**src/rtl/dual_port_ram_port_controller_pkg.sv**
```systemverilog
// rtl/dual_port_ram_port_controller_pkg.sv - shared defaults, request kind and sizing helper
//
// Contents:
//   DEFAULT_*      default parameter values for the port controller
//   req_kind_e     meaning of the req_write bit
//   count_width()  bits needed to hold an occupancy count of 0..depth

package dual_port_ram_port_controller_pkg;

    localparam int DEFAULT_DATA_WIDTH    = 32;
    localparam int DEFAULT_ADDRESS_WIDTH = 32;
    localparam int DEFAULT_INDEX_BITS    = 6;
    localparam int DEFAULT_RESP_DEPTH    = 4;

    typedef enum logic {
        REQ_READ  = 1'b0,
        REQ_WRITE = 1'b1
    } req_kind_e;

    // An occupancy count must reach depth itself, hence one bit above the pointer width.
    function automatic int count_width(input int depth);
        return $clog2(depth) + 1;
    endfunction

endpackage

```
**src/rtl/dual_port_ram_port_controller_if.sv**
```systemverilog
// rtl/dual_port_ram_port_controller_if.sv - request/response/RAM bus of one RAM port
//
// Signals:
//   req_valid/req_ready/req_write/req_address/req_data   client request stream
//   resp_valid/resp_ready/resp_data/resp_address         read response stream
//   init_done                                            clear sweep finished
//   ram_we/ram_address/ram_data_in/ram_data_out          raw RAM port
// Modports:
//   master  the port controller
//   slave   the client plus RAM side

interface dual_port_ram_port_controller_if #(
    parameter int DATA_WIDTH    = 32,
    parameter int ADDRESS_WIDTH = 32
);
    logic                     req_valid;
    logic                     req_ready;
    logic                     req_write;
    logic [ADDRESS_WIDTH-1:0] req_address;
    logic [DATA_WIDTH-1:0]    req_data;

    logic                     resp_valid;
    logic                     resp_ready;
    logic [DATA_WIDTH-1:0]    resp_data;
    logic [ADDRESS_WIDTH-1:0] resp_address;

    logic                     init_done;

    logic                     ram_we;
    logic [ADDRESS_WIDTH-1:0] ram_address;
    logic [DATA_WIDTH-1:0]    ram_data_in;
    logic [DATA_WIDTH-1:0]    ram_data_out;

    modport master (
        input  req_valid, req_write, req_address, req_data,
        output req_ready,
        output resp_valid, resp_data, resp_address,
        input  resp_ready,
        output init_done,
        output ram_we, ram_address, ram_data_in,
        input  ram_data_out
    );

    modport slave (
        output req_valid, req_write, req_address, req_data,
        input  req_ready,
        input  resp_valid, resp_data, resp_address,
        output resp_ready,
        input  init_done,
        input  ram_we, ram_address, ram_data_in,
        output ram_data_out
    );

endinterface

```
**src/rtl/dual_port_ram_port_controller_response_fifo.sv**
```systemverilog
// rtl/dual_port_ram_port_controller_response_fifo.sv - synchronous FIFO buffering read responses
//
// Ports:
//   clock     rising-edge clock
//   reset     synchronous active-high reset, empties the FIFO
//   push      write data_in this cycle (ignored when full and not popping)
//   pop       drop the head entry this cycle (ignored when empty)
//   data_in   entry to store
//   data_out  head entry, meaningless while empty
//   empty     no entries held
//   count     number of entries held, 0..DEPTH

module response_fifo #(
    parameter int WIDTH = 64,
    parameter int DEPTH = 4
) (
    input  logic                     clock,
    input  logic                     reset,
    input  logic                     push,
    input  logic                     pop,
    input  logic [WIDTH-1:0]         data_in,
    output logic [WIDTH-1:0]         data_out,
    output logic                     empty,
    output logic [$clog2(DEPTH):0]   count
);

    localparam int PW = $clog2(DEPTH);
    localparam int CW = PW + 1;
    localparam logic [CW-1:0] FULL_COUNT = CW'(DEPTH);

    logic [WIDTH-1:0] mem [DEPTH];
    logic [PW-1:0]    wr_ptr;
    logic [PW-1:0]    rd_ptr;
    logic [CW-1:0]    count_q;
    logic             do_push;
    logic             do_pop;

    assign do_pop  = pop & (count_q != '0);
    // A simultaneous pop frees the slot, so a push into a full FIFO is still safe then.
    assign do_push = push & ((count_q != FULL_COUNT) | do_pop);

    // Storage needs no reset; only the pointers and count define validity.
    always_ff @(posedge clock) begin
        if (do_push) begin
            mem[wr_ptr] <= data_in;
        end
    end

    // DEPTH is a power of two, so the pointers wrap modulo DEPTH on natural overflow.
    always_ff @(posedge clock) begin
        if (reset) begin
            wr_ptr  <= '0;
            rd_ptr  <= '0;
            count_q <= '0;
        end else begin
            if (do_push) begin
                wr_ptr <= wr_ptr + 1'b1;
            end
            if (do_pop) begin
                rd_ptr <= rd_ptr + 1'b1;
            end
            case ({do_push, do_pop})
                2'b10:   count_q <= count_q + 1'b1;
                2'b01:   count_q <= count_q - 1'b1;
                default: count_q <= count_q;
            endcase
        end
    end

    assign data_out = mem[rd_ptr];
    assign empty    = (count_q == '0);
    assign count    = count_q;

endmodule

```
**src/rtl/dual_port_ram_port_controller.sv**
```systemverilog
// rtl/dual_port_ram_port_controller.sv - requester-side controller for one dual_port_ram port
//
// Converts a valid/ready request stream into the RAM's raw we/address/data protocol,
// clears every RAM entry after reset, and buffers read data so the consumer can stall.
//
// Ports:
//   clock  rising-edge clock
//   reset  synchronous active-high reset
//   bus    request, response, init_done and RAM signals (master modport)
//
// Read timing: accepted in cycle N, RAM data returns in N+1 and is pushed into the
// response buffer together with the saved address, resp_valid in N+2.

module dual_port_ram_port_controller
    import dual_port_ram_port_controller_pkg::*;
#(
    parameter int                    DATA_WIDTH     = DEFAULT_DATA_WIDTH,
    parameter int                    ADDRESS_WIDTH  = DEFAULT_ADDRESS_WIDTH,
    parameter int                    INDEX_BITS     = DEFAULT_INDEX_BITS,
    parameter int                    RESP_DEPTH     = DEFAULT_RESP_DEPTH,
    parameter bit                    CLEAR_ON_RESET = 1'b1,
    parameter logic [DATA_WIDTH-1:0] INIT_VALUE     = '0
) (
    input  logic                           clock,
    input  logic                           reset,
    dual_port_ram_port_controller_if.master bus
);

    localparam int ENTRIES = 1 << INDEX_BITS;
    localparam int IW      = INDEX_BITS + 1;
    localparam int CW      = count_width(RESP_DEPTH);
    localparam int SW      = CW + 1;
    localparam int EW      = DATA_WIDTH + ADDRESS_WIDTH;

    localparam logic [IW-1:0] INIT_LAST   = IW'(ENTRIES - 1);
    localparam logic [SW-1:0] DEPTH_LIMIT = SW'(RESP_DEPTH);

    typedef enum logic {
        ST_INIT  = 1'b0,
        ST_SERVE = 1'b1
    } state_e;

    localparam state_e RESET_STATE = CLEAR_ON_RESET ? ST_INIT : ST_SERVE;

    state_e                   state_q;
    state_e                   state_d;
    logic [IW-1:0]            init_cnt_q;
    logic                     init_done_q;
    logic                     inflight_q;
    logic [ADDRESS_WIDTH-1:0] inflight_addr_q;
    logic [ADDRESS_WIDTH-1:0] ram_address_q;

    logic                     ready;
    logic                     accept;
    logic                     read_accept;
    logic                     ram_we;
    logic [ADDRESS_WIDTH-1:0] ram_address;
    logic [DATA_WIDTH-1:0]    ram_data_in;
    logic [SW-1:0]            credits_used;

    logic                     fifo_push;
    logic                     fifo_pop;
    logic                     fifo_empty;
    logic [CW-1:0]            fifo_count;
    logic [EW-1:0]            fifo_in;
    logic [EW-1:0]            fifo_out;

    // Buffered entries plus the read still in the RAM pipeline: a read is accepted
    // only when a buffer slot is guaranteed for it. Registered terms only.
    assign credits_used = SW'(fifo_count) + SW'(inflight_q);

    always_comb begin
        state_d     = state_q;
        ready       = 1'b0;
        accept      = 1'b0;
        read_accept = 1'b0;
        ram_we      = 1'b0;
        ram_address = ram_address_q;
        ram_data_in = bus.req_data;

        case (state_q)
            ST_INIT: begin
                ram_we      = 1'b1;
                ram_address = ADDRESS_WIDTH'(init_cnt_q);
                ram_data_in = INIT_VALUE;
                if (init_cnt_q == INIT_LAST) begin
                    state_d = ST_SERVE;
                end
            end
            ST_SERVE: begin
                ready = (credits_used < DEPTH_LIMIT);
            end
            default: begin
                state_d = RESET_STATE;
            end
        endcase

        if (reset) begin
            ready = 1'b0;
        end

        accept      = bus.req_valid & ready;
        read_accept = accept & (bus.req_write == REQ_READ);

        if (accept) begin
            ram_we      = (bus.req_write == REQ_WRITE);
            ram_address = bus.req_address;
        end

        // The RAM must never see a write while the controller is held in reset.
        if (reset) begin
            ram_we = 1'b0;
        end
    end

    always_ff @(posedge clock) begin
        if (reset) begin
            state_q         <= RESET_STATE;
            init_cnt_q      <= '0;
            init_done_q     <= !CLEAR_ON_RESET;
            inflight_q      <= 1'b0;
            inflight_addr_q <= '0;
            ram_address_q   <= '0;
        end else begin
            state_q <= state_d;
            if (state_q == ST_INIT) begin
                init_cnt_q <= init_cnt_q + 1'b1;
            end
            if (state_d == ST_SERVE) begin
                init_done_q <= 1'b1;
            end
            inflight_q <= read_accept;
            if (read_accept) begin
                inflight_addr_q <= bus.req_address;
            end
            ram_address_q <= ram_address;
        end
    end

    // The RAM answers one cycle after the read address, so the in-flight flag marks
    // the cycle in which ram_data_out belongs to the saved address.
    assign fifo_push = inflight_q;
    assign fifo_in   = {bus.ram_data_out, inflight_addr_q};
    assign fifo_pop  = ~fifo_empty & bus.resp_ready;

    response_fifo #(
        .WIDTH (EW),
        .DEPTH (RESP_DEPTH)
    ) u_response_fifo (
        .clock    (clock),
        .reset    (reset),
        .push     (fifo_push),
        .pop      (fifo_pop),
        .data_in  (fifo_in),
        .data_out (fifo_out),
        .empty    (fifo_empty),
        .count    (fifo_count)
    );

    assign bus.req_ready    = ready;
    assign bus.resp_valid   = ~fifo_empty;
    assign bus.resp_data    = fifo_out[EW-1 -: DATA_WIDTH];
    assign bus.resp_address = fifo_out[ADDRESS_WIDTH-1:0];
    assign bus.init_done    = init_done_q;
    assign bus.ram_we       = ram_we;
    assign bus.ram_address  = ram_address;
    assign bus.ram_data_in  = ram_data_in;

endmodule

```
**src/flat_wrapper.sv**
```systemverilog
// flat-port wrapper written by rule: the top's interface ports become plain ports
module dual_port_ram_port_controller_flat import dual_port_ram_port_controller_pkg::*;
#(
    parameter int                    DATA_WIDTH     = DEFAULT_DATA_WIDTH,
    parameter int                    ADDRESS_WIDTH  = DEFAULT_ADDRESS_WIDTH,
    parameter int                    INDEX_BITS     = DEFAULT_INDEX_BITS,
    parameter int                    RESP_DEPTH     = DEFAULT_RESP_DEPTH,
    parameter bit                    CLEAR_ON_RESET = 1'b1,
    parameter logic [DATA_WIDTH-1:0] INIT_VALUE     = '0
)
  (clock, reset, bus_req_valid, bus_req_write, bus_req_address, bus_req_data, bus_req_ready, bus_resp_valid, bus_resp_data, bus_resp_address, bus_resp_ready, bus_init_done, bus_ram_we, bus_ram_address, bus_ram_data_in, bus_ram_data_out);
  dual_port_ram_port_controller_if #(.DATA_WIDTH(DATA_WIDTH), .ADDRESS_WIDTH(ADDRESS_WIDTH)) bus_i ();
  input  logic clock;
  input  logic reset;
  input wire logic [$bits(bus_i.req_valid)-1:0] bus_req_valid;
  input wire logic [$bits(bus_i.req_write)-1:0] bus_req_write;
  input wire logic [$bits(bus_i.req_address)-1:0] bus_req_address;
  input wire logic [$bits(bus_i.req_data)-1:0] bus_req_data;
  output wire logic [$bits(bus_i.req_ready)-1:0] bus_req_ready;
  output wire logic [$bits(bus_i.resp_valid)-1:0] bus_resp_valid;
  output wire logic [$bits(bus_i.resp_data)-1:0] bus_resp_data;
  output wire logic [$bits(bus_i.resp_address)-1:0] bus_resp_address;
  input wire logic [$bits(bus_i.resp_ready)-1:0] bus_resp_ready;
  output wire logic [$bits(bus_i.init_done)-1:0] bus_init_done;
  output wire logic [$bits(bus_i.ram_we)-1:0] bus_ram_we;
  output wire logic [$bits(bus_i.ram_address)-1:0] bus_ram_address;
  output wire logic [$bits(bus_i.ram_data_in)-1:0] bus_ram_data_in;
  input wire logic [$bits(bus_i.ram_data_out)-1:0] bus_ram_data_out;
  assign bus_i.req_valid = bus_req_valid;
  assign bus_i.req_write = bus_req_write;
  assign bus_i.req_address = bus_req_address;
  assign bus_i.req_data = bus_req_data;
  assign bus_req_ready = bus_i.req_ready;
  assign bus_resp_valid = bus_i.resp_valid;
  assign bus_resp_data = bus_i.resp_data;
  assign bus_resp_address = bus_i.resp_address;
  assign bus_i.resp_ready = bus_resp_ready;
  assign bus_init_done = bus_i.init_done;
  assign bus_ram_we = bus_i.ram_we;
  assign bus_ram_address = bus_i.ram_address;
  assign bus_ram_data_in = bus_i.ram_data_in;
  assign bus_i.ram_data_out = bus_ram_data_out;
  dual_port_ram_port_controller #(.DATA_WIDTH(DATA_WIDTH), .ADDRESS_WIDTH(ADDRESS_WIDTH), .INDEX_BITS(INDEX_BITS), .RESP_DEPTH(RESP_DEPTH), .CLEAR_ON_RESET(CLEAR_ON_RESET), .INIT_VALUE(INIT_VALUE)) u_core (.clock(clock), .reset(reset), .bus(bus_i));
endmodule
```
**config.mk**
```make
export PLATFORM = ihp-sg13g2
export DESIGN_NAME = dual_port_ram_port_controller_flat
export DESIGN_NICKNAME = d
export VERILOG_FILES = /design/src/rtl/dual_port_ram_port_controller_pkg.sv /design/src/rtl/dual_port_ram_port_controller_if.sv /design/src/rtl/dual_port_ram_port_controller_response_fifo.sv /design/src/rtl/dual_port_ram_port_controller.sv /design/src/flat_wrapper.sv
export SDC_FILE = /design/constraint.sdc
export NUM_CORES = 1
export LEC_CHECK = 0
export BUFFER_PORTS_ARGS = -buffer_cell sg13g2_buf_2
export CAP_MARGIN = 10
export CORE_ASPECT_RATIO = 2
export CORE_MARGIN = 20
export CORE_UTILIZATION = 57
export DETAILED_ROUTE_END_ITERATION = 6
export PLACE_DENSITY_LB_ADDON = 0.12
export SLEW_MARGIN = 15
export SYNTH_ARGS = -nofsm -noshare
export SYNTH_HDL_FRONTEND = slang
export SYNTH_SLANG_ARGS = --single-unit
```
**constraint.sdc**
```tcl
create_clock -name clock -period 1.6 [get_ports clock]
set_clock_uncertainty 0.05 [all_clocks]
set_input_delay 0.32 -clock clock [delete_from_list [all_inputs] [get_ports clock]]
set_output_delay 0.32 -clock clock [all_outputs]
set_load 0.02 [all_outputs]
```
Yosys cells after proc, flatten, opt, wreduce, memory -nomap -nowiden --
Memories as Yosys holds them, arrays and structs flattened. A register that Yosys moved wholly into a read port is not among the register bits. Cells that the tools add are included.
Storage, ports and cells: register bits after elaboration 81, RAM bits 256, input port bits 101, memories kept 1, word-level logic and storage cells 47, output and inout port bits 132
Memories:
- u_core.u_response_fifo.mem | words 4, bits a word 64, read ports 1, clocked after memory_dff 1, wr ports 1, RTL line dual_port_ram_port_controller_response_fifo.sv:31 | logic [WIDTH-1:0] mem [DEPTH];
Cells by class: multiplexer cells 15, bitwise logic cells 8, order comparisons 1, reductions and logical operators 3, add/subtract/negate cells 6, eq/ne operators 4
Operators by type and width (number):
- $mux 32 | 3
- $mux 1 | 9
- $add 7x1->7 const B | 1
- $eq 7x6->1 const B | 1
- $pmux 3 s2 | 1
- $and 1x1->1 | 5
- $add 2x1->2 const B | 2
- $add 3x1->4 | 1
- $lt 4x3->1 const B | 1
- $mux 2 | 2
- $add 3x1->3 const B | 1
- $logic_not 3->1 | 1
- $ne 3x3->1 const B | 1
- $reduce_bool 3->1 | 1
- $sub 3x1->3 const B | 1
- $eq 2x1->1 const B | 1
- $eq 2x2->1 const B | 1
- $not 1->1 | 2
- $reduce_bool 2->1 | 1
- $or 1x1->1 | 1

Depth between registers and ports, before layout --
Gate-level depths: netlist of the first run.
word-level depth 8, gate-level depth with buffers 8, depth with buffers taken out 4

Modules after synthesis --
A second synthesis of the first run with hierarchy kept.
Unflattened totals: cell total of the unflattened synthesis 1046, area total of the unflattened synthesis 28070.5 sq um
By module, submodules not included:
- response_fifo | cells each 679, area an instance 21500.6 sq um, instances 1, sequential area each 12982.0 sq um
- dual_port_ram_port_controller | cells each 367, area an instance 6569.9 sq um, instances 1, sequential area each 3625.2 sq um

Least setup slack after synthesis of the first run --
OpenSTA, ideal clock, no wires.
kind input port to output port, from input port bus_req_valid, to output port bus_ram_we, data arrival time 0.926 ns, data required time 1.230 ns, cell stages on the path 6, path slack 0.304 ns, cells stage by stage nor2b_1 > nand3_1 > buf_4 > buf_8 > o21ai_1 > and2_1
Between the ends: cells in the longest elaborated chain, start to end 3
RTL lines:
- start: declaration | RTL line flat_wrapper.sv:15 | input wire logic [$bits(bus_i.req_valid)-1:0] bus_req_valid;
- $and 1x1->1 | RTL line dual_port_ram_port_controller.sv:102 | accept = bus.req_valid & ready;
- $mux 1 | RTL line dual_port_ram_port_controller.sv:105 | if (accept) begin
- $mux 1 | RTL line dual_port_ram_port_controller.sv:111 | if (reset) begin
- end: declaration | RTL line flat_wrapper.sv:25 | output wire logic [$bits(bus_i.ram_we)-1:0] bus_ram_we;
Every way passes these cells.

Worst setup path after layout of the first run --
from register u_core.state_q, to output port bus_ram_address[4]
Between the ends: cells in the longest elaborated chain, start to end 4, elaborated cells on any way between the ends 5, those cells by class mux: 4; bitwise: 1
RTL lines:
- start: declaration | RTL line dual_port_ram_port_controller.sv:45 | state_e state_q;
- start signal: assignment | RTL line dual_port_ram_port_controller.sv:125 | state_q <= state_d;
- $mux 1 | RTL line dual_port_ram_port_controller.sv:81 | case (state_q)
- $mux 1 | RTL line dual_port_ram_port_controller.sv:98 | if (reset) begin
- $and 1x1->1 | RTL line dual_port_ram_port_controller.sv:102
- $mux 32 (*) | RTL line dual_port_ram_port_controller.sv:105
- end: declaration | RTL line flat_wrapper.sv:26 | output wire logic [$bits(bus_i.ram_address)-1:0] bus_ram_address;
Every way passes the cells marked *; elsewhere a longest branch is shown, timed or not.

==> results of run 1 <==
-- synthesized netlist by cell type, drive strengths merged, types with 2 or more instances --
library cell,count,area (um^2)
nor2b,9,85.3
dfrbpq,339,16600
nor2,18,131
o21ai,24,218
nand2,55,399
mux2,295,5350
inv,6,32.7
a21o,2,25.4
buf,79,1350
a21oi,17,154
nor3,5,59.9
nand2b,14,127
or3,2,25.4
and2,91,826
nand3b,3,38.1
xor2,6,87.1
nand4,3,32.7
mux4,64,2440
xnor2,4,58.1
nand3,5,45.4
-- worst paths after layout --
kind                              startpoint                                end
min reg2reg             u_core.bus.init_done               u_core.bus.init_done
max                           u_core.state_q                 bus_ram_address[4]
min                      bus_req_address[30]         u_core.inflight_addr_q[30]
max reg2reg  u_core.u_response_fifo.count[0]  u_core.u_response_fifo.mem[0][36]
-- through the flow --
stage	power, mW	instance area (um^2)	hold slack, ns	util (%)
floorplan	11.9	30600	0.245	-
global placement	12.1	32700	0.233	67.4
detailed placement	12.1	32700	0.246	67.4
CTS	19.9	36000	0.127	74.2
global route	20.2	36300	0.134	74.8
finish	19.8	36300	0.162	74.8
-- critical path, stage by stage, from the launching register on --
cell      delay, ns
dfrbpq_2       0.20
nor2b_2        0.15
nand3_1        0.13
buf_8          0.14
buf_8          0.10
mux2_1         0.16
buf_2          0.11
-- kinds of logic (layout without fill, tap and decap cells) --
family | count (synthesis) | in the layout | share of synthesized area, %
muxes | 359 | 359 | 27.7
buffers and inverters | 85 | 458 | 4.91
DFF | 339 | 339 | 59.0
AOI/OAI and AO/OA | 44 | 44 | 1.46
xor gates and xnor gates | 10 | 10 | 0.516
and+or+nand+nor | 207 | 207 | 6.38
other | 1 | 339 | 0.0258
-- sequential cells by signal (all words and copies together), names as in the netlist, 2 cells and up, named ones only --
name and flops:
u_core.u_response_fifo.rd_ptr 2, u_core.u_response_fifo.count 3, u_core.inflight_addr_q 32, u_core.ram_address_q 32, u_core.u_response_fifo.wr_ptr 2, u_core.u_response_fifo.mem 256
u_core.init_cnt_q 7
-- power by group --
part           total [mW]  switching [mW]  internal [mW]
Combinational       0.424           0.239          0.185
Clock                7.78            2.51           5.26
Sequential           11.6          0.0451           11.6
-- placed cells by master (no fill, tap or decap), drive strengths merged, types with 2 or more instances in the layout --
master,n
or3,2
dfrbpq,339
mux4,64
nand4,3
tiehi,339
buf,452
mux2,295
inv,6
xor2,6
nor2b,9
nand3b,3
xnor2,4
nand2,55
o21ai,24
nand2b,14
nor2,18
and2,91
a21oi,17
a21o,2
nor3,5
nand3,5
-- timing repair --
item	CTS	global route
endpoints found under the setup margin	83	64
endpoints found under the hold margin	0	0
setup buffers	22	14
pin swaps	2	1
gates resized for setup	50	24
-- metal layers --
| metal | track usage, % | up-vias | routed length (um) |
|---|---|---|---|
| Metal5 | 0 | - | 0 |
| Metal4 | 0.0438 | 0 | 336 |
| Metal3 | 14.5 | 71 | 21900 |
| Metal2 | 25.7 | 4380 | 29600 |
| Metal1 | - | 5148 | - |
-- area by class of cell --
| class | instances | area (um^2) | share of cell area [%] |
|---|---|---|---|
| tie | 339 | 2460 | 6.78 |
| sequential | 339 | 16600 | 45.8 |
| clock buffer | 58 | 2630 | 7.25 |
| multi-input combinational | 620 | 10200 | 28.0 |
| timing repair buffer | 394 | 4390 | 12.1 |
| inverter | 6 | 32.7 | 0.0900 |
==> flow_summary.json, run 1 <==
{
  "initial_core_util_pct": 58.0,
  "whs_path_depth": 3,
  "clockRootBuffer": "buf_16",
  "drc_errors": 0,
  "first_pass_iters": 6,
  "end_kind": "output pin",
  "setup-tns-final_ns": -0.333,
  "max-cap-violations": 0,
  "drt_iter0_drc": 419,
  "grt_pass1_wl_um": 78300,
  "tap_cells": 0,
  "synth_warnings": 1,
  "powerDensity_nw_per_um2": 546,
  "dp_slack_ns": 0.0760,
  "post_route_cells_drive_above_1_share_pct": 21.8,
  "drt_wl_total_um": 51800,
  "fp.dieW_um": 197,
  "antenna_found_initial": 0,
  "crit_fanout": 7,
  "fillers": 1880,
  "cp.arrival_ns": 1.26,
  "hold_violations": 0,
  "core_um2": 48500,
  "ant_nets": 0,
  "cts_made_buffers": 52,
  "cts_tree": "built",
  "diodes": 0,
  "drv_fanout": 0,
  "synth_area_um2": 28100,
  "reg2reg_slack_ns": 0.16,
  "syn_area_per_cell_um2": 26.9,
  "die_area_um2": 69800,
  "crit_required_ns": 1.23,
  "grt_usage_pct": 9.77,
  "p_leak_nw": 1070,
  "slew_headroom_pct": 90.9,
  "r2r_cells": 8,
  "syn_inst": 1045,
  "worst_pin_slew_ns": 0.228,
  "min_path_type": "in2reg",
  "peakVddDrop_mv": 6.34,
  "cts_sinks": 339,
  "grt_max_degree": 9,
  "crit_type": "reg2out",
  "violations": "negative setup slack",
  "dp.final_hpwl_um": 39300,
  "synthDistinctLibCells": 30,
  "gr-total-overflow": 0,
  "nets": 1853,
  "clock_latency_ns": 0.28,
  "synth-seq-area-share_pct": 59.0,
  "syn2layout_area_growth_pct": 28.9,
  "place_inst": 1663,
  "cts_max_path_buffers": 3,
  "crit_path_start_kind": "register",
  "timing.final.crit_share_pct": 102,
  "h-tree-depth": 3,
  "clk_pin_slew_worst_paths_ns": 0.02,
  "rsz0062_at_grt": "true",
  "final_max_slew_viol_count": 0,
  "viasPerCell": 5.47,
  "io_buffers": 232,
  "status": "complete, but fails checks",
  "grt_pass1_vias": 10600,
  "die_h_um": 354,
  "period_needed_ns": 1.63,
  "max_clock_freq_mhz": 614,
  "ys.flop_type": "dfrbpq_1",
  "boundaryPins": 233,
  "ys_ff_latch": 339,
  "setup_violations": 28,
  "setup_slack_ns": -0.0289,
  "row_count": 82,
  "hold_buffers": 0,
  "fin_cells": 1756,
  "num_vias": 9599,
  "place.gp.congestion": 0.618,
  "wl_per_cell_um": 29.5
}
Note: power is estimated with default switching activity, not from simulation.
==> inputs of run 2 (changes only) <==
SYNTH_HIERARCHICAL = 1   (was unset)
==> run 2 against run 1 <==
  * The run still ends with negative setup slack unresolved
  * Maximum frequency fell by 0.87%
  * Area after synthesis is 0.25% lower
  * Core utilization increased by 0.27 points
  * Sequential share of layout area fell by 0.15 points
  * Critical path type unchanged
  * Largest power group unchanged
==> flow_summary.json, run 2 <==
{
  "end_kind": "output pin",
  "gr-total-overflow": 0,
  "num_vias": 9485,
  "clock_latency_ns": 0.27,
  "die_area_um2": 69700,
  "synth_top_cell_by_area": "dfrbpq_1",
  "first_pass_iters": 4,
  "antenna_found_initial": 0,
  "status": "complete, but fails checks",
  "drt-metal2-wl_um": 28900,
  "wl_metal4_um": 624,
  "io_buffers": 232,
  "diodes": 0,
  "hold_buffers": 0,
  "setup-tns-final_ns": -0.114,
  "synth-seq-area-share_pct": 59.2,
  "synth_area_leaders": "dfrbpq_1 59%, mux2_1 19%, mux4_1 8.7%",
  "tap_cells": 0,
  "cts_tree": "built",
  "p_leak_nw": 1070,
  "row_count": 82,
  "whs_path_depth": 3,
  "clockRootBuffer": "buf_16",
  "timing.final.crit_share_pct": 103,
  "h-tree-depth": 3,
  "viasPerCell": 5.41,
  "crit_required_ns": 1.23,
  "cts_made_buffers": 52,
  "highest_layer": "Metal4",
  "seq_area_um2": 16600,
  "synth_warnings": 5,
  "boundaryPins": 233,
  "core_um2": 48500,
  "drv_fanout": 0,
  "syn2layout_area_growth_pct": 29.7,
  "powerDensity_nw_per_um2": 544,
  "fillers": 1882,
  "largest_reg_flops": 256,
  "period_needed_ns": 1.64,
  "peakVddDrop_mv": 9.41,
  "placed_cell_area_um2": 33000,
  "initial_core_util_pct": 57.9,
  "grt_pass1_vias": 10200,
  "max-cap-violations": 0,
  "synth_common_cells": "339 x dfrbpq_1, 294 x mux2_1, 91 x and2_1",
  "max_clock_freq_mhz": 609,
  "r2r_cells": 9,
  "syn_area_per_cell_um2": 26.8,
  "rsz0062_at_grt": "true",
  "dp.final_hpwl_um": 39000,
  "die_h_um": 354,
  "final_max_slew_viol_count": 0,
  "layout_commonest_cell": "tiehi",
  "crit_path_frequent_cell": "buf_2",
  "setup_slack_ns": -0.0432,
  "route.metal3.wl_um": 20500,
  "cp.arrival_ns": 1.27,
  "hold_violations": 0,
  "fp.dieW_um": 197,
  "ant_nets": 0,
  "slowest_stage": "dfrbpq_2",
  "nets": 1850,
  "min_path_type": "in2reg",
  "whs_ns": 0.169,
  "ys.flop_type": "dfrbpq_1",
  "synthDistinctLibCells": 32,
  "drt_iter0_drc": 363,
  "max_stage_delay_ns": 0.20,
  "post_route_cells_drive_above_1_share_pct": 22.8,
  "clk_pin_slew_worst_paths_ns": 0.02,
  "reg_top3": "u_core/u_response_fifo/mem (256), u_core/inflight_addr_q (32), u_core/ram_address_q (32)",
  "synth_top_cell_area_share_pct": 59.2,
  "setup_violations": 16,
  "grt_usage_pct": 9.41,
  "final_cell_mix": "339 x tiehi, 333 x dfrbpq_1, 288 x mux2_1",
  "synth_area_um2": 28100,
  "drt_wl_total_um": 50100,
  "multi_input_area_um2": 10100,
  "place.gp.congestion": 0.559,
  "cts_max_path_buffers": 3,
  "regMostFlops": "u_core/u_response_fifo/mem",
  "slew_headroom_pct": 91.2,
  "violations": "negative setup slack",
  "crit_fanout": 4,
  "grt_pass1_wl_um": 75900,
  "worst_pin_slew_ns": 0.221,
  "crit_path_start_kind": "register",
  "cts_sinks": 339,
  "crit_type": "reg2out",
  "grt_max_degree": 9,
  "drc_errors": 0,
  "ys_ff_latch": 339,
  "synth_most_common_cell": "dfrbpq_1",
  "critical_path.cell_chain": "nor2b_2 > nand3_1 > buf_2 > buf_2 > o21ai_1 > and2_1 > buf_8",
  "syn_inst": 1046,
  "wl_per_cell_um": 28.6,
  "finalInstanceArea_um2": 36400
}
## run 2: cell count changes after synthesis, sizes merged, moves of 2 or more
cell / before / now
nor4: 0 / 3
a21oi: 17 / 9
o21ai: 24 / 32
buf: 79 / 76
inv: 6 / 8
nand2: 55 / 65
nand2b: 14 / 5
nor2: 18 / 16
## run 2: worst paths after layout
check / start / to / slack [ns]
setup reg to reg: u_core/u_response_fifo/count[2] / u_core/u_response_fifo/mem[0][51] / 0.12
setup / recovery: u_core/state_q / bus_ram_we / -0.04
hold / removal: bus_req_address[25] / u_core/inflight_addr_q[25] / 0.17
hold reg to reg: u_core/bus.init_done / u_core/bus.init_done / 0.25
## run 2: routing by layer
layer,up-vias,track usage (%)
Metal5,-,0
Metal3,107,13.8
Metal4,0,0.0877
Metal2,4226,24.9
Metal1,5152,-
## run 2: through the flow
step,utilization [%],worst slack [ns],std cells,power (mW)
2_1_floorplan,-,0.136,1383,11.9
3_3_place_gp,68.0,0.0407,1672,12.1
3_5_place_dp,68.0,-0.00376,1672,12.1
4_1_cts,74.0,-0.0768,1741,19.9
5_1_grt,75.1,-0.157,1753,20.2
6_report,75.1,-0.0432,1753,19.8
## run 2: layout make-up
cell class	count	share of cell area [%]
Clock buffer	58	7.23
Inverter	8	0.120
Multi-Input combinational cell	621	27.9
Sequential cell	339	45.6
Tie cell	339	6.76
Timing Repair Buffer	388	12.4
## run 2: power by group
part           total, mW  switching (mW)  internal [mW]
Clock               7.77            2.50           5.26
Sequential          11.6          0.0484           11.6
Combinational      0.414           0.234          0.181
## run 2: kinds of logic (layout without fill, tap and decap cells)
family | Yosys count | after routing | synth area share (%)
muxes | 358 | 358 | 27.7
DFF | 339 | 339 | 59.2
and+or+nand+nor | 209 | 209 | 6.43
buffers and inverters | 84 | 454 | 4.69
AOI/OAI and AO/OA | 44 | 44 | 1.45
xor gates and xnor gates | 10 | 10 | 0.517
other | 2 | 339 | 0.0517
## run 2: repair_timing
| item | CTS | global route |
|---|---|---|
| endpoints found under the hold margin | 0 | 0 |
| endpoints found under the setup margin | 101 | 98 |
| gates resized for setup | 27 | 46 |
| pin swaps | 2 | 3 |
| setup buffers | 11 | 13 |
## run 2: critical path, delay by kind of cell (launching register included)
| kind | cells | cell delay (ns) |
|---|---|---|
| DFF | 1 | 0.20 |
| buffers and inverters | 3 | 0.32 |
| AOI/OAI and AO/OA | 1 | 0.12 |
| and+or+nand+nor | 3 | 0.36 |
